This run uses the IHP SG13G2 PDK with a modified .lib file. The gates' delay, capacitance and power values were changed, so the results differ from those of the original IHP SG13G2. The other PDK files (.lef, .gds, wire RC) are unchanged.

==> src/rtl/mos6502_decode_sweeper.sv <==
// Wishbone-programmed sweeper that steps the 6502 decoder through an opcode range,
// folding each decoded word into a rotating signature and counting opcodes with a mnemonic.
module mos6502_decode_sweeper #(
   parameter logic [31:0] BASE_ADDR = 32'h3000_0010
) (
   input  logic        wb_clk_i,
   input  logic        wb_rst_i,
   input  logic        wbs_stb_i,
   input  logic        wbs_cyc_i,
   input  logic        wbs_we_i,
   input  logic [3:0]  wbs_sel_i,
   input  logic [31:0] wbs_dat_i,
   input  logic [31:0] wbs_adr_i,
   output logic        wbs_ack_o,
   output logic [31:0] wbs_dat_o,
   output logic [7:0]  dec_instr_o,
   input  logic [65:0] dec_word_i
);

   typedef enum logic [1:0] {
      ST_IDLE   = 2'd0,
      ST_DRIVE  = 2'd1,
      ST_SAMPLE = 2'd2
   } state_t;

   function automatic logic [65:0] sig_fold(input logic [65:0] sig, input logic [65:0] word);
      sig_fold = {sig[64:0], sig[65]} ^ word;
   endfunction

   state_t      state_r;
   state_t      state_nxt_s;
   logic        ack_r;
   logic [31:0] dat_r;
   logic [7:0]  instr_r;
   logic [7:0]  first_r;
   logic [7:0]  last_r;
   logic [7:0]  cur_r;
   logic [65:0] sig_r;
   logic [8:0]  cnt_r;
   logic        done_r;
   logic        err_r;
   logic        cmd_vld_r;
   logic        cmd_start_r;
   logic        cmd_abort_r;
   logic [7:0]  cmd_first_r;
   logic [7:0]  cmd_last_r;
   logic [31:0] off_s;
   logic        hit_s;
   logic [2:0]  reg_idx_s;
   logic        accept_s;
   logic        start_s;
   logic        abort_s;
   logic        range_ok_s;
   logic        at_last_s;
   logic        busy_s;
   logic [31:0] rdata_s;
   logic        unused_s;

   assign off_s     = wbs_adr_i - BASE_ADDR;
   assign hit_s     = (off_s < 32'd24);
   assign reg_idx_s = off_s[4:2];
   assign accept_s  = wbs_stb_i & wbs_cyc_i & ~ack_r & hit_s;

   // CTRL writes are registered first, so the FSM reacts one cycle after the accept edge
   assign start_s    = cmd_vld_r & cmd_start_r & ~cmd_abort_r;
   assign abort_s    = cmd_vld_r & cmd_abort_r;
   assign range_ok_s = (cmd_first_r <= cmd_last_r);
   assign at_last_s  = (cur_r == last_r);
   assign busy_s     = (state_r != ST_IDLE);

   assign wbs_ack_o   = ack_r;
   assign wbs_dat_o   = dat_r;
   assign dec_instr_o = instr_r;
   assign unused_s    = ^{wbs_sel_i, wbs_dat_i[31:24], wbs_dat_i[7:2]};

   // Latch accepted CTRL writes as a one-cycle command
   always_ff @(posedge wb_clk_i) begin
      if (wb_rst_i) begin
         cmd_vld_r   <= 1'b0;
         cmd_start_r <= 1'b0;
         cmd_abort_r <= 1'b0;
         cmd_first_r <= 8'h00;
         cmd_last_r  <= 8'h00;
      end else begin
         cmd_vld_r   <= accept_s & wbs_we_i & (reg_idx_s == 3'd0);
         cmd_start_r <= wbs_dat_i[0];
         cmd_abort_r <= wbs_dat_i[1];
         cmd_first_r <= wbs_dat_i[15:8];
         cmd_last_r  <= wbs_dat_i[23:16];
      end
   end

   // FSM state register
   always_ff @(posedge wb_clk_i) begin
      if (wb_rst_i) begin
         state_r <= ST_IDLE;
      end else begin
         state_r <= state_nxt_s;
      end
   end

   // FSM next-state logic
   always_comb begin
      state_nxt_s = state_r;
      case (state_r)
         ST_IDLE: begin
            if (start_s && range_ok_s) begin
               state_nxt_s = ST_DRIVE;
            end else begin
               state_nxt_s = ST_IDLE;
            end
         end
         ST_DRIVE: begin
            if (abort_s) begin
               state_nxt_s = ST_IDLE;
            end else begin
               state_nxt_s = ST_SAMPLE;
            end
         end
         ST_SAMPLE: begin
            if (abort_s || at_last_s) begin
               state_nxt_s = ST_IDLE;
            end else begin
               state_nxt_s = ST_DRIVE;
            end
         end
         default: state_nxt_s = ST_IDLE;
      endcase
   end

   // Sweep datapath: range setup, opcode drive, signature fold and valid count
   always_ff @(posedge wb_clk_i) begin
      if (wb_rst_i) begin
         instr_r <= 8'h00;
         first_r <= 8'h00;
         last_r  <= 8'h00;
         cur_r   <= 8'h00;
         sig_r   <= 66'h0;
         cnt_r   <= 9'd0;
         done_r  <= 1'b0;
         err_r   <= 1'b0;
      end else begin
         case (state_r)
            ST_IDLE: begin
               if (cmd_vld_r) begin
                  first_r <= cmd_first_r;
                  last_r  <= cmd_last_r;
               end
               if (start_s && range_ok_s) begin
                  cur_r  <= cmd_first_r;
                  sig_r  <= 66'h0;
                  cnt_r  <= 9'd0;
                  done_r <= 1'b0;
                  err_r  <= 1'b0;
               end else if (start_s) begin
                  err_r  <= 1'b1;
                  done_r <= 1'b1;
               end
            end
            ST_DRIVE: begin
               instr_r <= cur_r;
            end
            ST_SAMPLE: begin
               sig_r <= sig_fold(sig_r, dec_word_i);
               if (|dec_word_i[55:0]) begin
                  cnt_r <= cnt_r + 9'd1;
               end
               // Stop on LAST without incrementing, so a 0xFF end never wraps
               if (at_last_s) begin
                  done_r <= ~abort_s;
               end else begin
                  cur_r <= cur_r + 8'd1;
               end
            end
            default: begin
               cur_r <= cur_r;
            end
         endcase
      end
   end

   // Register read mux
   always_comb begin
      rdata_s = 32'h0;
      case (reg_idx_s)
         3'd0:    rdata_s = {8'h00, last_r, first_r, 8'h00};
         3'd1:    rdata_s = {7'h00, cnt_r, cur_r, 5'h00, err_r, done_r, busy_s};
         3'd2:    rdata_s = sig_r[31:0];
         3'd3:    rdata_s = sig_r[63:32];
         3'd4:    rdata_s = {30'h0, sig_r[65:64]};
         default: rdata_s = 32'h0;
      endcase
   end

   // Wishbone acknowledge and read data, one-cycle ack per accepted access
   always_ff @(posedge wb_clk_i) begin
      if (wb_rst_i) begin
         ack_r <= 1'b0;
         dat_r <= 32'h0;
      end else begin
         ack_r <= accept_s;
         if (accept_s && !wbs_we_i) begin
            dat_r <= rdata_s;
         end else begin
            dat_r <= 32'h0;
         end
      end
   end

endmodule

==> config.mk <==
export PLATFORM = ihp-sg13g2
export DESIGN_NAME = mos6502_decode_sweeper
export DESIGN_NICKNAME = d
export VERILOG_FILES = /design/src/rtl/mos6502_decode_sweeper.sv
export SDC_FILE = /design/constraint.sdc
export NUM_CORES = 1
export LEC_CHECK = 0
export BUFFER_PORTS_ARGS = -buffer_cell sg13g2_buf_4
export CAP_MARGIN = 40
export CORE_MARGIN = 17
export CORE_UTILIZATION = 45
export CTS_CLUSTER_DIAMETER = 150
export DETAILED_ROUTE_END_ITERATION = 10
export GPL_TIMING_DRIVEN = 1
export LIB_FILES = /design/modified/sg13g2_stdcell_typ_1p20V_25C.lib
export PLACE_DENSITY_LB_ADDON = 0.12
export SLEW_MARGIN = 20
export SYNTH_ARGS = -nofsm -noshare
export SYNTH_HDL_FRONTEND = slang
export SYNTH_SLANG_ARGS = --single-unit
==> constraint.sdc <==
create_clock -name wb_clk_i -period 3.5 [get_ports wb_clk_i]
set_input_delay 0.875 -clock wb_clk_i [delete_from_list [all_inputs] [get_ports wb_clk_i]]
set_output_delay 0.875 -clock wb_clk_i [all_outputs]
set_load 0.05 [all_outputs]
==> ihp-sg13g2_excerpts/config.mk <==
# Excerpt of ihp-sg13g2/config.mk
# A value set with ?= is a default, which the design's own settings replace.
export DONT_USE_CELLS += \
sg13g2_lgcp_1 \
sg13g2_sighold \
sg13g2_slgcp_1 \
sg13g2_dfrbp_2
export CORE_MARGIN ?= 17.5
export PLACE_DENSITY ?= 0.65
export MIN_ROUTING_LAYER    ?= Metal2
export MAX_ROUTING_LAYER    ?= Metal5
==> ihp-sg13g2_excerpts/tech.lef <==
# Excerpt of ihp-sg13g2/lef/sg13g2_tech.lef
LAYER Metal2
  TYPE ROUTING ;
  DIRECTION VERTICAL ;
  PITCH 0.48 ;
  WIDTH 0.20 ;
END Metal2
LAYER Metal3
  TYPE ROUTING ;
  DIRECTION HORIZONTAL ;
  PITCH 0.42 ;
  WIDTH 0.20 ;
END Metal3
LAYER Metal4
  TYPE ROUTING ;
  DIRECTION VERTICAL ;
  PITCH 0.48 ;
  WIDTH 0.20 ;
END Metal4
LAYER Metal5
  TYPE ROUTING ;
  DIRECTION HORIZONTAL ;
  PITCH 0.42 ;
  WIDTH 0.20 ;
END Metal5
# Excerpt of ihp-sg13g2/lef/sg13g2_stdcell.lef
SITE CoreSite
  CLASS CORE ;
  SIZE 0.48 BY 3.78 ;
END CoreSite
==> ihp-sg13g2_excerpts/setRC.tcl <==
# Excerpt of ihp-sg13g2/setRC.tcl
# Resistance in kohm and capacitance in pF, per um of wire. Final timing uses extracted values instead.
set_layer_rc -layer Metal2 -resistance 2.53519E-03 -capacitance 1.69121E-04
set_layer_rc -layer Metal3 -resistance 1.54329E-03 -capacitance 1.82832E-04
set_layer_rc -layer Metal4 -resistance 6.31424E-04 -capacitance 1.66454E-04
set_layer_rc -layer Metal5 -resistance 6.84051E-04 -capacitance 8.57431E-05
set_wire_rc -signal -resistance 2.07259E-03 -capacitance 1.73072E-04
set_wire_rc -clock -resistance 2.48603E-03 -capacitance 1.44812E-04
==> ihp-sg13g2_excerpts/modified/cells.lib <==
/* modified .lib (not the original values) */
/* Excerpt of the modified library that the flow read. Cells: for some kinds of gate, the type with
   the most total area after synthesis of run 1. Some cells of the worst setup path after layout of
   run 1 are included. Delay tables are given for some arcs of that path, cut to the rows and
   columns near its slews and loads. Where several tables fit an arc's edges, the slowest sets its
   delay; tables that set no delay on this path are left out. Further tables are examples, with
   their first few index points only. Other cells, attributes and tables are omitted. */
/* /design/modified/sg13g2_stdcell_typ_1p20V_25C.lib (modified) */
library (sg13g2_stdcell_typ_1p20V_25C) {
  delay_model : table_lookup;
  capacitive_load_unit (1,pf);
  leakage_power_unit : "1pW";
  time_unit : "1ns";
  voltage_unit : "1V";
  nom_voltage : 1.2;
  power_lut_template (POWER_7x7ds1) {
    variable_1 : input_transition_time;
    variable_2 : total_output_net_capacitance;
  }
  lu_table_template (TIMING_DELAY_7x7ds1) {
    variable_1 : input_net_transition;
    variable_2 : total_output_net_capacitance;
  }
  power_lut_template (passive_POWER_7x1ds1) {
    variable_1 : input_transition_time;
  }
  cell (sg13g2_a21o_1) {
    area : 12.7008;
    pin (X) {
      direction : "output";
      function : "((A1*A2)+B1)";
      timing () {
        related_pin : "B1";
        timing_sense : positive_unate;
        timing_type : combinational;
        when : "(A1 * !A2)";
        cell_fall (TIMING_DELAY_7x7ds1) {
          index_1 ("0.0966, 0.174, 0.3294");
          index_2 ("0.001, 0.0234");
          values ( \
            "0.204658, 0.313183", \
            "0.244084, 0.355146", \
            "0.301916, 0.416882" \
          );
        }
      }
    }
    pin (A1) {
      direction : "input";
      capacitance : 0.00241865;
    }
    pin (A2) {
      direction : "input";
      capacitance : 0.00249853;
    }
    pin (B1) {
      direction : "input";
      capacitance : 0.00234215;
    }
  }
  cell (sg13g2_a22oi_1) {
    area : 10.8486;
    cell_leakage_power : 305.503;
    pin (Y) {
      direction : "output";
      function : "!((A1*A2)+(B1*B2))";
      internal_power () {
        related_pin : "B2";
        rise_power (POWER_7x7ds1) {
          index_1 ("0.0186, 0.0966");
          index_2 ("0.001, 0.0234, 0.039");
          values ( \
            "0.00222541, 0.00243555, 0.0024254", \
            "0.00199767, 0.00224109, 0.00229305" \
          );
        }
      }
    }
    pin (A1) {
      direction : "input";
      capacitance : 0.00276221;
    }
    pin (A2) {
      direction : "input";
      capacitance : 0.00275516;
    }
    pin (B1) {
      direction : "input";
      capacitance : 0.0027037;
    }
    pin (B2) {
      direction : "input";
      capacitance : 0.0026837;
    }
  }
  cell (sg13g2_and2_1) {
    area : 9.072;
    cell_leakage_power : 196.782;
    pin (X) {
      direction : "output";
      function : "(A*B)";
      timing () {
        related_pin : "A";
        timing_sense : positive_unate;
        timing_type : combinational;
        cell_rise (TIMING_DELAY_7x7ds1) {
          index_1 ("0.0186, 0.0966, 0.174");
          index_2 ("0.001, 0.0234");
          values ( \
            "0.109391, 0.222885", \
            "0.162504, 0.277604", \
            "0.197358, 0.313822" \
          );
        }
      }
    }
    pin (A) {
      direction : "input";
      capacitance : 0.00279682;
    }
    pin (B) {
      direction : "input";
      capacitance : 0.00278973;
    }
  }
  cell (sg13g2_buf_1) {
    area : 7.2576;
    cell_leakage_power : 202.983;
    pin (X) {
      direction : "output";
      function : "A";
      timing () {
        related_pin : "A";
        timing_sense : positive_unate;
        timing_type : combinational;
        cell_rise (TIMING_DELAY_7x7ds1) {
          index_1 ("0.0966, 0.174, 0.3294, 0.6408");
          index_2 ("0.001, 0.0234, 0.039, 0.0648, 0.108");
          values ( \
            "0.0945907, 0.17012, 0.219877, 0.301747, 0.438927", \
            "0.118318, 0.194688, 0.244351, 0.326358, 0.463355", \
            "0.151515, 0.231083, 0.280652, 0.362289, 0.499125", \
            "0.196144, 0.283869, 0.333013, 0.414546, 0.550874" \
          );
        }
      }
    }
    pin (A) {
      direction : "input";
      capacitance : 0.00271607;
    }
  }
  cell (sg13g2_dfrbpq_1) {
    area : 48.9888;
    cell_leakage_power : 1138.45;
    pin (Q) {
      direction : "output";
      function : "IQ";
      timing () {
        related_pin : "CLK";
        timing_sense : non_unate;
        timing_type : rising_edge;
        cell_fall (TIMING_DELAY_7x7ds1) {
          index_1 ("0.0186, 0.0966, 0.174");
          index_2 ("0.001, 0.0234, 0.039, 0.0648");
          values ( \
            "0.25457, 0.345045, 0.402156, 0.496417", \
            "0.316625, 0.407307, 0.464645, 0.558857", \
            "0.358342, 0.448977, 0.506251, 0.600433" \
          );
        }
      }
    }
    pin (CLK) {
      direction : "input";
      capacitance : 0.00290816;
      internal_power () {
        rise_power (passive_POWER_7x1ds1) {
          index_1 ("0.0186, 0.0966, 0.174");
          values ( \
            "0.012041, 0.0116199, 0.0116487" \
          );
        }
      }
    }
    pin (D) {
      direction : "input";
      capacitance : 0.0014906;
    }
    pin (RESET_B) {
      direction : "input";
      capacitance : 0.00534099;
    }
    ff (IQ,IQN) {
      clear : "RESET_B'";
      clocked_on : "CLK";
      next_state : "D";
    }
  }
  cell (sg13g2_inv_1) {
    area : 5.4432;
    cell_leakage_power : 82.5342;
    pin (Y) {
      direction : "output";
      function : "!(A)";
      timing () {
        related_pin : "A";
        timing_sense : negative_unate;
        timing_type : combinational;
        cell_rise (TIMING_DELAY_7x7ds1) {
          index_1 ("0.0186, 0.0966, 0.174");
          index_2 ("0.001, 0.0234, 0.039");
          values ( \
            "0.0298188, 0.123101, 0.185799", \
            "0.0577584, 0.1847, 0.249896", \
            "0.071716, 0.233493, 0.306294" \
          );
        }
      }
    }
    pin (A) {
      direction : "input";
      capacitance : 0.0031542;
    }
  }
  cell (sg13g2_nand2_1) {
    area : 7.2576;
    cell_leakage_power : 114.556;
    pin (Y) {
      direction : "output";
      function : "!(A*B)";
    }
    pin (A) {
      direction : "input";
      capacitance : 0.0032611;
    }
    pin (B) {
      direction : "input";
      capacitance : 0.00336528;
    }
  }
  cell (sg13g2_nand2b_1) {
    area : 9.072;
    pin (Y) {
      direction : "output";
      function : "!(!A_N*B)";
      timing () {
        related_pin : "A_N";
        timing_sense : positive_unate;
        timing_type : combinational;
        cell_fall (TIMING_DELAY_7x7ds1) {
          index_1 ("0.0966, 0.174, 0.3294");
          index_2 ("0.001, 0.0234");
          values ( \
            "0.170745, 0.344677", \
            "0.206712, 0.381179", \
            "0.256772, 0.433208" \
          );
        }
      }
    }
    pin (A_N) {
      direction : "input";
      capacitance : 0.00253366;
    }
    pin (B) {
      direction : "input";
      capacitance : 0.00341867;
    }
  }
  cell (sg13g2_nor2b_1) {
    area : 9.072;
    cell_leakage_power : 207.11;
    pin (Y) {
      direction : "output";
      function : "!(A+!B_N)";
      timing () {
        related_pin : "A";
        timing_sense : negative_unate;
        timing_type : combinational;
        cell_rise (TIMING_DELAY_7x7ds1) {
          index_1 ("0.0186, 0.0966, 0.174");
          index_2 ("0.001, 0.0234");
          values ( \
            "0.0533362, 0.253813", \
            "0.0879637, 0.307074", \
            "0.106631, 0.357571" \
          );
        }
      }
    }
    pin (A) {
      direction : "input";
      capacitance : 0.00298195;
    }
    pin (B_N) {
      direction : "input";
      capacitance : 0.00231125;
    }
  }
  cell (sg13g2_o21ai_1) {
    area : 9.072;
    cell_leakage_power : 179.829;
    pin (Y) {
      direction : "output";
      function : "!((A1+A2)*B1)";
      timing () {
        related_pin : "A1";
        timing_sense : negative_unate;
        timing_type : combinational;
        cell_fall (TIMING_DELAY_7x7ds1) {
          index_1 ("0.0966, 0.174, 0.3294, 0.6408, 1.263");
          index_2 ("0.001, 0.0234, 0.039");
          values ( \
            "0.121532, 0.293081, 0.40128", \
            "0.149211, 0.342455, 0.454928", \
            "0.18504, 0.422551, 0.547719", \
            "0.228403, 0.54524, 0.696983", \
            "0.276783, 0.718997, 0.917457" \
          );
        }
      }
    }
    pin (A1) {
      direction : "input";
      capacitance : 0.0043493;
    }
    pin (A2) {
      direction : "input";
      capacitance : 0.00430937;
    }
    pin (B1) {
      direction : "input";
      capacitance : 0.00414042;
    }
  }
  cell (sg13g2_or3_1) {
    area : 12.7008;
    cell_leakage_power : 210.927;
    pin (X) {
      direction : "output";
      function : "(A+B+C)";
      timing () {
        related_pin : "A";
        timing_sense : positive_unate;
        timing_type : combinational;
        cell_rise (TIMING_DELAY_7x7ds1) {
          index_1 ("0.0186, 0.0966, 0.174");
          index_2 ("0.001, 0.0234");
          values ( \
            "0.0639108, 0.130875", \
            "0.104388, 0.171742", \
            "0.131907, 0.200342" \
          );
        }
      }
    }
    pin (A) {
      direction : "input";
      capacitance : 0.00264611;
    }
    pin (B) {
      direction : "input";
      capacitance : 0.00257818;
    }
    pin (C) {
      direction : "input";
      capacitance : 0.00245114;
    }
  }
  cell (sg13g2_tiehi) {
    area : 7.2576;
    cell_leakage_power : 85.3572;
    pin (L_HI) {
      direction : "output";
      function : "1";
    }
  }
  cell (sg13g2_xor2_1) {
    area : 14.5152;
    cell_leakage_power : 223.629;
    pin (X) {
      direction : "output";
      function : "(A^B)";
      timing () {
        related_pin : "A";
        timing_sense : non_unate;
        timing_type : combinational;
        cell_rise (TIMING_DELAY_7x7ds1) {
          index_1 ("0.0186, 0.0966");
          index_2 ("0.001, 0.0234, 0.039");
          values ( \
            "0.0992473, 0.322227, 0.474946", \
            "0.147604, 0.378166, 0.531382" \
          );
        }
      }
      internal_power () {
        related_pin : "B";
        rise_power (POWER_7x7ds1) {
          index_1 ("0.0186, 0.0966, 0.174");
          index_2 ("0.001, 0.0234");
          values ( \
            "0.00504665, 0.00474929", \
            "0.00455174, 0.00451231", \
            "0.0044412, 0.00445624" \
          );
        }
      }
    }
    pin (A) {
      direction : "input";
      capacitance : 0.00494093;
    }
    pin (B) {
      direction : "input";
      capacitance : 0.00441662;
    }
  }
}
The following results are with the modified .lib, not the original.
## Word level (Yosys, flattened, before mapping)

Cells that the tools add are included.

| operators by class | value |
|---|---|
| eq/ne operators | 12 |
| add/subtract/negate cells | 3 |
| muxes and demuxes | 17 |
| order comparisons | 2 |
| bitwise logic cells | 13 |
| reductions and logical operators | 17 |

Operators by type and width:

| operator | count |
|---|---|
| case mux 32 bit (5 select lines) | 1 |
| case mux 66 bit (2 select lines) | 1 |
| 2-to-1 mux 66 bit | 1 |
| bitwise XOR 66 bit | 1 |
| OR reduction 56 bit | 1 |
| < comparator 32 x 5 -> 1 bit, second input constant | 1 |
| subtractor 32 x 30 -> 32 bit, second input constant | 1 |
| 2-to-1 mux 9 bit | 2 |
| case mux 9 bit (2 select lines) | 1 |
| 2-to-1 mux 8 bit | 2 |
| case mux 8 bit (2 select lines) | 1 |
| adder 9 x 1 -> 9 bit, second input constant | 1 |
| AND reduction 3 bit | 3 |
| adder 8 x 1 -> 8 bit, second input constant | 1 |
| AND 1 bit | 8 |
| == test 8 bit | 1 |
| less-or-equal comparator 8 bit | 1 |
| inequality test 2 bit, second input constant | 4 |
| == test 3 x 2 -> 1 bit, second input constant | 2 |
| case mux 2 bit (3 select lines) | 1 |
| AND reduction 2 bit | 3 |
| nonzero test 2 bit | 3 |
| 2-to-1 mux 1 bit | 5 |
| inverter 1 bit | 4 |
| 13 further kinds | 14 |

| word-level totals | value |
|---|---|
| output and inout port bits | 41 |
| word-level logic and storage cells | 80 |
| input bits | 139 |
| flip-flop bits (word level) | 163 |

## Logic depth before layout (Yosys ltp)

Gate-level depths: netlist of run 1.

| depth | value |
|---|---|
| depth in word-level cells | 6 |
| depth in mapped cells | 9 |
| depth with buffers taken out | 6 |

## Worst setup path after synthesis of run 1

No wires, ideal clock.

| timing | value |
|---|---|
| path kind | input -> register |
| start point | input port dec_word_i[53] |
| end point | register cnt_r[0] |
| setup time | 0.238 ns |
| arrival time | 2.493 ns |
| required time | 3.262 ns |
| slack | 0.769 ns |
| path buffers | 1 |
| stages on the path | 7 |
| cell sequence | nor4_1 > nand4_1 > nor4_2 > nand2b_1 > nand3_1 > buf_1 > o21ai_1 |

| on the way | value |
|---|---|
| cells in the longest elaborated chain, start to end | 3 |

RTL lines:

| element | line | text |
|---|---|---|
| start: declaration | 17 | `input logic [65:0] dec_word_i` |
| OR reduction 56 bit | 165 | `if (\|dec_word_i[55:0]) begin` |
| inequality test 2 bit (no source line) | -- |  |
| AND reduction 3 bit (no source line) | -- |  |
| end signal: assignment | 166 | `cnt_r <= cnt_r + 9'd1;` |
| end: declaration | 39 | `logic [8:0] cnt_r;` |

Every way passes these cells.
A chain may end at the register's enable or synchronous reset.

## Worst setup path in the final report of run 1

| timing | value |
|---|---|
| start point | register cmd_first_r[5] |
| end point | register sig_r[1] |

| on the way | value |
|---|---|
| cells in the longest elaborated chain, start to end | 4 |

RTL lines:

| element | line | text |
|---|---|---|
| start: declaration | 45 | `logic [7:0] cmd_first_r;` |
| start signal: assignment | 88 | `cmd_first_r <= wbs_dat_i[15:8];` |
| less-or-equal comparator 8 bit | 67 | `assign range_ok_s = (cmd_first_r <= cmd_last_r);` |
| logical AND 1 bit | 149 | `if (start_s && range_ok_s) begin` |
| inequality test 2 bit (no source line) | -- |  |
| AND reduction 2 bit (no source line) | -- |  |
| end signal: assignment | 164 | `sig_r <= sig_fold(sig_r, dec_word_i);` |
| end: declaration | 38 | `logic [65:0] sig_r;` |

Every way passes these cells.

## The excerpt's cells in the synthesized netlist of run 1

Cells by type:

| library cell | count | area of all instances (um^2) |
|---|---|---|
| dfrbpq_1 | 163 | 7985.2 |
| a22oi_1 | 129 | 1399.5 |
| xor2_1 | 70 | 1016.1 |
| nand2_1 | 129 | 936.2 |
| o21ai_1 | 99 | 898.1 |
| nor2b_1 | 97 | 880.0 |
| buf_1 | 65 | 471.7 |
| nand2b_1 | 19 | 172.4 |
| inv_1 | 15 | 81.6 |
| or3_1 | 5 | 63.5 |
| and2_1 | 6 | 54.4 |
| a21o_1 | 3 | 38.1 |
| tiehi | 1 | 7.3 |
| types not in the excerpt (17) | 193 | 1921.4 |
| all cells | 994 | 15925.6 |

## Worst setup path after layout of run 1, arc by arc

Extracted parasitics: loads include the wires, and delays are computed at the effective capacitance, not at the whole load.

| start of the path | value |
|---|---|
| path kind | register -> register |
| launch clock arrival | 0.4609 ns |

Arc by arc:

| library cell | timing arc | edges | wire delay to the input (ns) | input slew (ns) | load (pF) | cell delay (ns) |
|---|---|---|---|---|---|---|
| dfrbpq_1 | CLK->Q | rise->fall | 0.0000 | 0.0278 | 0.0309 | 0.3792 |
| nand2b_1 | A_N->Y | fall->fall | 0.0012 | 0.1654 | 0.0030 | 0.2182 |
| a221oi_1 | B2->Y | fall->rise | 0.0000 | 0.0880 | 0.0112 | 0.3760 |
| o21ai_1 | A1->Y | rise->fall | 0.0001 | 0.3551 | 0.0037 | 0.2185 |
| a21o_1 | B1->X | fall->fall | 0.0000 | 0.1349 | 0.0137 | 0.2862 |
| a21oi_1 | A2->Y | fall->rise | 0.0002 | 0.0993 | 0.0061 | 0.1918 |
| buf_1 | A->X | rise->rise | 0.0001 | 0.2278 | 0.0348 | 0.2431 |
| buf_1 | A->X | rise->rise | 0.0006 | 0.1688 | 0.0487 | 0.2730 |
| buf_1 | A->X | rise->rise | 0.0011 | 0.2320 | 0.0503 | 0.2935 |
| o21ai_1 | A1->Y | rise->fall | 0.0001 | 0.2392 | 0.0072 | 0.2232 |

| at the end point | value |
|---|---|
| arrival time | 3.1670 ns |
| required time | 3.7223 ns |
| slack | 0.5552 ns |

The following results are with the modified .lib, not the original.
==> flow_metrics.tcl, run 1 <==
set metrics [dict create \
    drc 0 \
    syn_area_mm2 0.01593 \
    rows 49 \
    multi_input_area_mm2 0.007200 \
    worst_pin_slew_ps 858.5 \
    fin_crit_sh 0.8414 \
    path_class "flop to flop" \
    mostFrequentLayoutCells "dfrbpq_1 (163), tiehi (163), buf_4 (161), nand2_1 (129), a22oi_1 (129)" \
    wl_mm 38.05 \
    register_area_mm2 0.007985 \
    rsz0062_at_grt "false" \
    status "finished with violations" \
    relSlewSlack 0.6576 \
    synth_cell_types 30 \
    ys_seq_elements 163 \
    finalCriticalPeriod_ps 2945 \
    p_total_uw 4607 \
    core_area_mm2 0.03476 \
    ys_seq_area_frac 0.5014 \
    violations "max-fanout violations" \
    track_usage 0.1023 \
    initial_core_util 0.4583 \
    clock_skew_ps 34.46 \
    antenna_found_initial 0 \
    area_growth_pct 33.01 \
    maxSlewViolCount 0 \
    cp.arrival_ps 3170 \
    drv_fanout 1 \
    critical-path-top-delay-family "compound AO/OA/AOI/OAI gates" \
    cpMostUsedCell "buf_1" \
    end_kind "flop" \
    max_freq_ghz 0.3396 \
    clock-sinks 163 \
    num_io_pins 180 \
    ant_nets 0 \
    vias_per_cell 5.788 \
    port-buffer-count 159 \
    cts_buffers 49 \
    grt_pass1_vias 8460 \
    hold_viol_final 0 \
    grt_pass1_wl_mm 57.85 \
    path_buf_inv 3 \
    die_w_um 222.2 \
    power_per_cell_area_mw_per_mm2 217.4 \
    crit_chain "nand2b_1, a221oi_1, o21ai_1, a21o_1, a21oi_1, buf_1, buf_1, buf_1, o21ai_1" \
    cts_buffer_depth 3 \
    slowest_delay_ps 380 \
    antenna_cells 0 \
    taps 0 \
    hp-class "flop to flop" \
    synthCells 994 \
    slowest_stage "dfrbpq_1" \
    fillCellCount 1839 \
    cts_tree "done" \
    dr_total_vias 8126 \
    drive_gt1_frac 0.1574 \
    hpwl_mm 30.37 \
    layout_setup_ws_ps 555.2 \
    seq_power_share 0.600 \
    ir_worst_vdd_v 0.006536 \
    root_buffer "buf_8" \
    critPathMaxFanout 8 \
    place.gp.congestion 0.5074 \
    ys_warn_count 1 \
    post_drt_wl_per_cell_um 27.10 \
    path_clk_slew_ps 30 \
    p_leak_uw 1.553 \
    drt_iter0_drc 498 \
    syn_avg_cell_area_um2 16.03 \
    cts_setup_buffers 0 \
    setup_violations 0 \
    clk_latency_ps 490 \
    synth_top_cell_area_share 0.5014 \
    p_clk_frac 0.364 \
    power_switching_uw 783.9 \
    p_comb_frac 0.036 \
    dp_slack_ps 78.85 \
    swShare 0.1701 \
    setup-tns-final_ps 0 \
    synth_top_flop_cell "dfrbpq_1" \
    synth.area.top_cells "dfrbpq_1 (50%), a22oi_1 (8.8%), xor2_1 (6.4%)" \
    drt_first_pass_iters 5 \
    dieHeight_um 222.2 \
    die_area_mm2 0.04935 \
    yosys.area.top_type "dfrbpq_1" \
    internal-power_uw 3822 \
    required_ps 3720 \
    nets 1542 \
    htreeDepth 5 \
    critPathLaunchType "flop" \
    post_cts_resized 0 \
    cts_hold_buffers 0 \
    max_cap_viol_count 0 \
    grt_max_degree 17 \
    gr-total-overflow 0 \
]
==> synthesized netlist by cell type (3+ instances only) <==
cell / count
a21o_1: 3
a21oi_1: 57
a221oi_1: 3
a22oi_1: 129
and2_1: 6
buf_1: 65
buf_2: 10
buf_4: 6
dfrbpq_1: 163
inv_1: 15
nand2_1: 129
nand2b_1: 19
nand3_1: 4
nand3b_1: 3
nand4_1: 9
nor2_1: 36
nor2b_1: 97
nor3_1: 17
nor4_1: 22
o21ai_1: 99
or2_1: 4
or3_1: 5
xnor2_1: 14
xor2_1: 70
==> final cells by class <==
class / instances / share of cell area
inverters: 16 / 0.004196
repair buffers: 277 / 0.1511
multi-input cells: 733 / 0.3398
tie cells: 163 / 0.05583
flip-flops and latches: 163 / 0.3769
clock buffers: 52 / 0.07227
==> power groups by stage <==
| stage | combinational (µW) | clock (µW) | sequential, µW |
|---|---|---|---|
| final | 166 | 1680 | 2770 |
| after global routing | 184 | 1790 | 2760 |
| after CTS | 163 | 1700 | 2770 |
| after detailed placement | 162 | 0 | 2790 |
| after global placement | 160 | 0 | 2790 |
| after floorplan | 73.5 | 0 | 2790 |
==> state kept, by name, summed over array words and instances, names as in the netlist, 2 cells and up <==
| register | cells |
|---|---|
| sig_r | 66 |
| wbs_dat_o | 32 |
| cnt_r | 9 |
| cmd_first_r | 8 |
| cmd_last_r | 8 |
| cur_r | 8 |
| dec_instr_o | 8 |
| first_r | 8 |
| last_r | 8 |
| state_r | 2 |
==> path summary, 6_finish.rpt <==
kind                                                start  cells after the start                      end  slack (ps)
worst max-delay path            cmd_first_r[5]$_SDFF_PP0_                      9    sig_r[1]$_SDFFE_PP0P_         560
worst min-delay path              first_r[7]$_SDFFE_PP0P_                      2  first_r[7]$_SDFFE_PP0P_         540
worst max register to register  cmd_first_r[5]$_SDFF_PP0_                      9    sig_r[1]$_SDFFE_PP0P_         560
worst min register to register    first_r[7]$_SDFFE_PP0P_                      2  first_r[7]$_SDFFE_PP0P_         540
==> worst reg2reg max path, stage by stage (launching register included) <==
cell and delay [ps]:
dfrbpq_1 380, nand2b_1 220, a221oi_1 380, o21ai_1 220, a21o_1 290, a21oi_1 190, buf_1 240, buf_1 270
buf_1 290, o21ai_1 220
==> metal layers <==
layer	global-route usage	routed length [µm]
Metal2	0.2479	19210
Metal3	0.1675	17500
Metal4	0.002134	1341
Metal5	0	2
==> logic make-up (layout without fill, tap and decap cells) <==
family / Yosys count / in the layout / synth area share
flip-flops: 163 / 163 / 0.5014
AO/OA/AOI/OAI: 291 / 291 / 0.1819
XOR/XNOR: 84 / 84 / 0.07656
buffers and inverters: 97 / 345 / 0.04637
AND/OR/NAND/NOR: 358 / 358 / 0.1933
other: 1 / 163 / 0.0004557
==> per-stage QoR <==
stage                     hold WS (ps)  cells  utilization  instance area [µm²]
after CTS                        547.5   1404       0.6095                21190
after global placement           524.9   1352       0.5655                19660
after floorplan                  482.5   1156            -                17110
final                            539.4   1404       0.6095                21190
after detailed placement         532.4   1352       0.5655                19660
after global routing             545.4   1404       0.6095                21190
Power figures use the tool's default switching activity.
==> run 2, diff against run 1 <==
--- a/config.mk
+++ b/config.mk
@@ -5,6 +5,7 @@
 export SDC_FILE = /design/constraint.sdc
 export NUM_CORES = 1
 export LEC_CHECK = 0
+export ABC_AREA = 1
 export BUFFER_PORTS_ARGS = -buffer_cell sg13g2_buf_4
 export CAP_MARGIN = 40
 export CORE_MARGIN = 17
==> constraint.sdc (replaced) <==
create_clock -name wb_clk_i -period 2.4 [get_ports wb_clk_i]
set_input_delay 0.6 -clock wb_clk_i [delete_from_list [all_inputs] [get_ports wb_clk_i]]
set_output_delay 0.6 -clock wb_clk_i [all_outputs]
set_load 0.05 [all_outputs]
The following results are with the modified .lib, not the original.
==> run 2 against run 1 <==
The run still ends with max-fanout violations unresolved. Sequential power rose by 45%. Synthesized cell count rose by 6.4%. Critical path depth is 5 higher. Die area fell by 0.22%. Combinational power rose by 63%. Design area up 4.9%. Register-to-register slack got worse by 490 ps. Flip-flop and latch count is the same. Synthesized area is 0.26% lower. Final cell count grew 12%. Worst hold slack lost 190 ps. Largest power group unchanged.
==> flow_metrics.tcl, run 2 <==
set metrics [dict create \
    finalCriticalPeriod_ps 2334 \
    rows 49 \
    syn_area_mm2 0.01589 \
    cts_tree "done" \
    whs_path_depth 2 \
    antenna_found_initial 0 \
    synth.area.top_cells "dfrbpq_1 (50%), nor2b_1 (9.1%), a21oi_1 (7.0%)" \
    cts_buffer_depth 3 \
    htreeDepth 5 \
    hold-path-endpoint "cmd_first_r[0]$_SDFF_PP0_" \
    gr-total-overflow 0 \
    r2r_slack_ps 70 \
    postPlaceCellArea_mm2 0.02035 \
    dp_slack_ps -543.4 \
    drive_gt1_frac 0.2065 \
    post_drt_wl_per_cell_um 22.25 \
    port-buffer-count 159 \
    critPathLaunchType "flop" \
    timing.rr.end "sig_r[11]$_SDFFE_PP0P_" \
    setup_violations 0 \
    largest_register "sig_r" \
    synth_top_cell_area_share 0.5026 \
    synth_simple_gate_area_frac 0.2414 \
    fin_crit_sh 0.9726 \
    synth_cell_types 33 \
    ys_seq_area_frac 0.5026 \
    finish.instance_area_mm2 0.02222 \
    clk_latency_ps 460 \
    syn_avg_cell_area_um2 15.02 \
    max_cap_viol_count 0 \
    ant_nets 0 \
    largest_register_ffs 66 \
    clock_skew_ps 6.749 \
    r2r_cells 14 \
    num_io_pins 180 \
    maxSlewViolCount 0 \
    cts_hold_buffers 0 \
    rsz0062_at_grt "true" \
    timing.rr.start "cmd_first_r[1]$_SDFF_PP0_" \
    path_class "flop to flop" \
    synthTopCellsByCount "dfrbpq_1 (163), nor2b_1 (160), a21oi_1 (122), inv_1 (111), o21ai_1 (99)" \
    grt_max_degree 17 \
    dr_total_vias 8289 \
    dieHeight_um 221.9 \
    min-delay-start "wbs_dat_i[8]" \
    drt_first_pass_iters 4 \
    wl_mm 35.02 \
    drv_fanout 1 \
    critPathMaxFanout 8 \
    grt_pass1_wl_mm 54.49 \
    ir_worst_vdd_v 0.006268 \
    synthMuxAreaShare 0 \
    synth_xor_xnor_area_share 0.01096 \
    whs_ps 351.5 \
    mostFrequentLayoutCells "buf_1 (166), tiehi (163), buf_4 (163), nor2b_1 (159), dfrbpq_1 (152)" \
    synth_comb_area_leader "simple AND/OR/NAND/NOR gates" \
    track_usage 0.09452 \
    relSlewSlack 0.8500 \
    post-synth-top-count-cell "dfrbpq_1" \
    dp.cells 1509 \
    synth_compound_area_frac 0.1637 \
    root_buffer "buf_8" \
    violations "max-fanout violations" \
    antenna_cells 0 \
    drc 0 \
    status "finished with violations" \
    initial_core_util 0.4582 \
    taps 0 \
    worst_pin_slew_ps 376.2 \
    hpwl_mm 28.23 \
    cp.arrival_ps 2570 \
    synthCells 1058 \
    p_leak_uw 1.472 \
    place.gp.congestion 0.4630 \
    yosys.area.top_type "dfrbpq_1" \
    die_w_um 221.9 \
    fin_cells 1574 \
    hold_viol_final 0 \
    max_freq_ghz 0.4284 \
    die_area_mm2 0.04924 \
    area_growth_pct 39.88 \
    path_clk_slew_ps 30 \
    nets 1712 \
    hp-class "primary input to flop" \
    layout_setup_ws_ps 65.71 \
    synth_top_flop_cell "dfrbpq_1" \
    clock-sinks 163 \
    vias_per_cell 5.266 \
    required_ps 2640 \
    ys_warn_count 1 \
    grt_pass1_vias 8225 \
    drt_iter0_drc 400 \
    cts_buffers 49 \
    end_kind "flop" \
    ys_seq_elements 163 \
    core_area_mm2 0.03467 \
    layout_commonest_cell "buf_1" \
    power_per_cell_area_mw_per_mm2 302.9 \
]
## run 2: changes by cell type after synthesis, sizes merged, moves of 20 or more
cell   change
nor2      +45
nor2b     +68
inv      +104
a22oi     -78
a21oi     +67
buf       -20
nand2     -87
nor3      +70
xor2      -68
## run 2: how the worst max path moves through the flow
| stage | from | endpoint | slack, ps | depth (start not counted) |
|---|---|---|---|---|
| after detailed placement | dec_word_i[7] | cnt_r[5]$_SDFFE_PP0P_ | -540 | 12 |
| after global routing | cmd_first_r[1]$_SDFF_PP0_ | cur_r[7]$_SDFFE_PP0P_ | -110 | 13 |
| final | cmd_first_r[1]$_SDFF_PP0_ | sig_r[11]$_SDFFE_PP0P_ | 70 | 14 |
| after floorplan | dec_word_i[7] | cnt_r[8]$_SDFFE_PP0P_ | 250 | 9 |
| after global placement | dec_word_i[7] | cnt_r[3]$_SDFFE_PP0P_ | -550 | 12 |
| after CTS | cmd_last_r[1]$_SDFF_PP0_ | sig_r[64]$_SDFFE_PP0P_ | 0.7 | 15 |
## run 2: per-layer routing
layer   global-route usage  wire length, µm  part of all wire  vias up
Metal1                   -                -                 -     4554
Metal2              0.2435            19510              0.56     3569
Metal4            0.001156             1044             0.030        0
Metal5                   0                0                 0        -
Metal3              0.1439            14460              0.41      166
## run 2: what timing repair did
item / 4_1_cts / 5_1_grt
resized for setup: 1 / 42
setup endpoints to repair: 9 / 84
setup buffers: 0 / 13
pin swaps: 0 / 11
## run 2: worst max-delay path, cell delays in order, from the launching register on
cell and delay, ps:
dfrbpq_1 360, nand2_1 170, nor2b_2 180, nor2_2 110, nor2b_2 70, nor2_2 100
nor2_2 80, nor2b_2 200, nor3_2 160, buf_1 130, buf_8 110, buf_2 100
nor3_1 140, nor2b_1 100, nor2b_1 110
## run 2: final cells by class
type,count,area (µm²)
fill,1845,12450
sequential,163,8005
timing repair buffer,363,4090
tie,163,1183
inverter,120,676.8
multi-input combinational,713,6739
clock buffer,52,1531
## run 2: cells by family after synthesis
family / Yosys count
and+or+nand+nor: 426
AOI/OAI and AO/OA: 275
buffers and inverters: 181
DFF: 163
xor gates and xnor gates: 12
other: 1
## run 2: metrics by stage
step	setup TNS, ps	power [µW]	util
6_report	0	6732	0.6410
5_1_grt	-3011	6930	0.6410
4_1_cts	0	6761	0.6315
3_5_place_dp	-7926	4333	0.5870
3_3_place_gp	-8621	4330	0.5870
2_1_floorplan	0	4174	-
## run 2: where the power goes
| part | switching [µW] | internal (µW) |
|---|---|---|
| Combinational | 148 | 123 |
| Sequential | 8.41 | 4020 |
| Clock | 980 | 1450 |
==> run 3, diff against run 2 <==
--- a/config.mk
+++ b/config.mk
@@ -5,10 +5,9 @@
 export SDC_FILE = /design/constraint.sdc
 export NUM_CORES = 1
 export LEC_CHECK = 0
-export ABC_AREA = 1
 export BUFFER_PORTS_ARGS = -buffer_cell sg13g2_buf_4
 export CAP_MARGIN = 40
-export CORE_MARGIN = 17
+export CORE_MARGIN = 24
 export CORE_UTILIZATION = 45
 export CTS_CLUSTER_DIAMETER = 150
 export DETAILED_ROUTE_END_ITERATION = 10
The following results are with the modified .lib, not the original.
==> run 3 against run 2 <==
The flow finishes with violations (max-fanout violations, negative setup slack). Die area up 13%. Wire length rose by 16%. Global-route usage grew 0.17 points. Critical path depth fell by 5. Utilization rose by 0.86 points. Sequential share of layout area shrank 0.65 points. Design area is 1.6% higher. Total power rose by 0.35%. Non-clock buffer count rose by 30. Fmax decreased by 2.8%. Sequential power about the same. Setup slack lost 67 ps. Critical endpoint is now cnt_r[0]$_SDFFE_PP0P_. Largest cell class unchanged. Largest power group unchanged.
==> flow_metrics.tcl, run 3 (same netlist as run 1, synthesis figures left out) <==
set metrics [dict create \
    hp-class "primary input to flop" \
    power_per_cell_area_mw_per_mm2 299.2 \
    dr_total_vias 8633 \
    critPathMaxFanout 7 \
    nets 1658 \
    place.gp.congestion 0.5558 \
    largest_register_ffs 66 \
    dieHeight_um 236.2 \
    finalCriticalPeriod_ps 2402 \
    drc 0 \
    finish.instance_area_mm2 0.02258 \
    grt_max_degree 17 \
    wl_mm 40.54 \
    worst_pin_slew_ps 541.9 \
    drt_first_pass_iters 5 \
    max_cap_viol_count 0 \
    power_switching_uw 1160 \
    ir_worst_vdd_v 0.005032 \
    dp.cells 1458 \
    initial_core_util 0.4583 \
    root_buffer "buf_8" \
    seq_power_share 0.596 \
    end_kind "flop" \
    path_class "primary input to flop" \
    cts_buffers 49 \
    gr-total-overflow 0 \
    vias_per_cell 5.680 \
    drv_fanout 1 \
    num_io_pins 180 \
    r2r_cells 10 \
    max_freq_ghz 0.4164 \
    ant_nets 0 \
    required_ps 2610 \
    clk_latency_ps 470 \
    p_leak_uw 1.463 \
    track_usage 0.09620 \
    die_w_um 236.2 \
    internal-power_uw 5594 \
    swShare 0.1717 \
    mostFrequentLayoutCells "buf_1 (189), buf_4 (166), tiehi (163), dfrbpq_1 (162), a22oi_1 (129)" \
    htreeDepth 5 \
    relSlewSlack 0.7839 \
    hold_viol_final 0 \
    setup_violations 1 \
    grt_pass1_wl_mm 61.01 \
    path_clk_slew_ps 30 \
    fin_cells 1520 \
    r2r_slack_ps 90 \
    post_drt_wl_per_cell_um 26.67 \
    violations "max-fanout violations, negative setup slack" \
    hpwl_mm 32.86 \
    p_clk_frac 0.362 \
    cts_tree "done" \
    status "finished with violations" \
    largest_register "sig_r" \
    antenna_found_initial 0 \
    port-buffer-count 159 \
    clock_skew_ps 7.766 \
    fin_crit_sh 1.001 \
    maxSlewViolCount 0 \
    layout_setup_ws_ps -1.626 \
    cts_hold_buffers 0 \
    layout_commonest_cell "buf_1" \
    fillCellCount 1779 \
    critPathLaunchType "primary input" \
    rsz0062_at_grt "true" \
    drt_iter0_drc 527 \
    drive_gt1_frac 0.1789 \
    setup-tns-final_ps -1.626 \
    postPlaceCellArea_mm2 0.02063 \
    p_total_uw 6756 \
    area_growth_pct 41.74 \
    clock-sinks 163 \
    core_area_mm2 0.03476 \
    p_comb_frac 0.042 \
    taps 0 \
    grt_pass1_vias 8779 \
    whs_path_depth 2 \
    dp_slack_ps -634.4 \
    rows 49 \
    die_area_mm2 0.05577 \
    cp.arrival_ps 2610 \
    cts_buffer_depth 3 \
    antenna_cells 0 \
]
## run 3: cell count changes in the layout (fill, tap and decap cells not counted), moves of 63 or more
cell and delta:
a21oi_1 -66, a22oi_1 +78, inv_1 -96, nand2_1 +95, nor2b_1 -63, xor2_1 +68
## run 3: area by class of cell
type | count | area [µm²] | area share
inverters | 16 | 88.91 | 0.003937
flip-flops and latches | 163 | 7987 | 0.3537
tie cells | 163 | 1183 | 0.05239
multi-input cells | 733 | 7279 | 0.3224
repair buffers | 393 | 4511 | 0.1998
clock buffers | 52 | 1531 | 0.06782
## run 3: power by group through the flow
stage                     Sequential [µW]  Combinational (µW)  Clock (µW)
after floorplan                      4070                 107           0
after global placement               4070                 267           0
after detailed placement             4070                 268           0
after CTS                            4030                 271        2470
after global routing                 4030                 310        2610
final                                4030                 281        2450
## run 3: worst paths after layout
| kind | end | startpoint |
|---|---|---|
| worst min register to register | dec_instr_o[1]$_SDFFE_PP0P_ | dec_instr_o[1]$_SDFFE_PP0P_ |
| worst min-delay path | cmd_first_r[2]$_SDFF_PP0_ | wbs_dat_i[10] |
| worst max register to register | cnt_r[0]$_SDFFE_PP0P_ | cmd_first_r[1]$_SDFF_PP0_ |
| worst max-delay path | cnt_r[0]$_SDFFE_PP0P_ | dec_word_i[48] |
## run 3: worst max-delay path: stages
cell and delay [ps]:
buf_4 80, nor4_1 270, buf_1 170, nand4_1 280
nor4_2 400, nand2b_1 270, nand3_1 200, buf_4 160
o21ai_1 170
## run 3: metal layers
| layer | up-vias | wire, µm | track usage |
|---|---|---|---|
| Metal1 | 4514 | - | - |
| Metal2 | 3860 | 21080 | 0.2442 |
| Metal3 | 251 | 17620 | 0.1478 |
| Metal4 | 8 | 1810 | 0.003623 |
| Metal5 | - | 26 | 0 |
## run 3: per-stage QoR
| stage | utilization | hold WS [ps] |
|---|---|---|
| after floorplan | - | 482.5 |
| after CTS | 0.6384 | 315.0 |
| after detailed placement | 0.5936 | 544.0 |
| after global routing | 0.6496 | 302.3 |
| after global placement | 0.5936 | 538.1 |
| final | 0.6496 | 343.2 |
## run 3: timing repair
item / CTS / global route
resized for setup: 4 / 31
hold endpoints to repair: 0 / 0
setup buffers: 0 / 10
pin swaps: 1 / 51
gates cloned: 0 / 0
setup endpoints to repair: 18 / 93
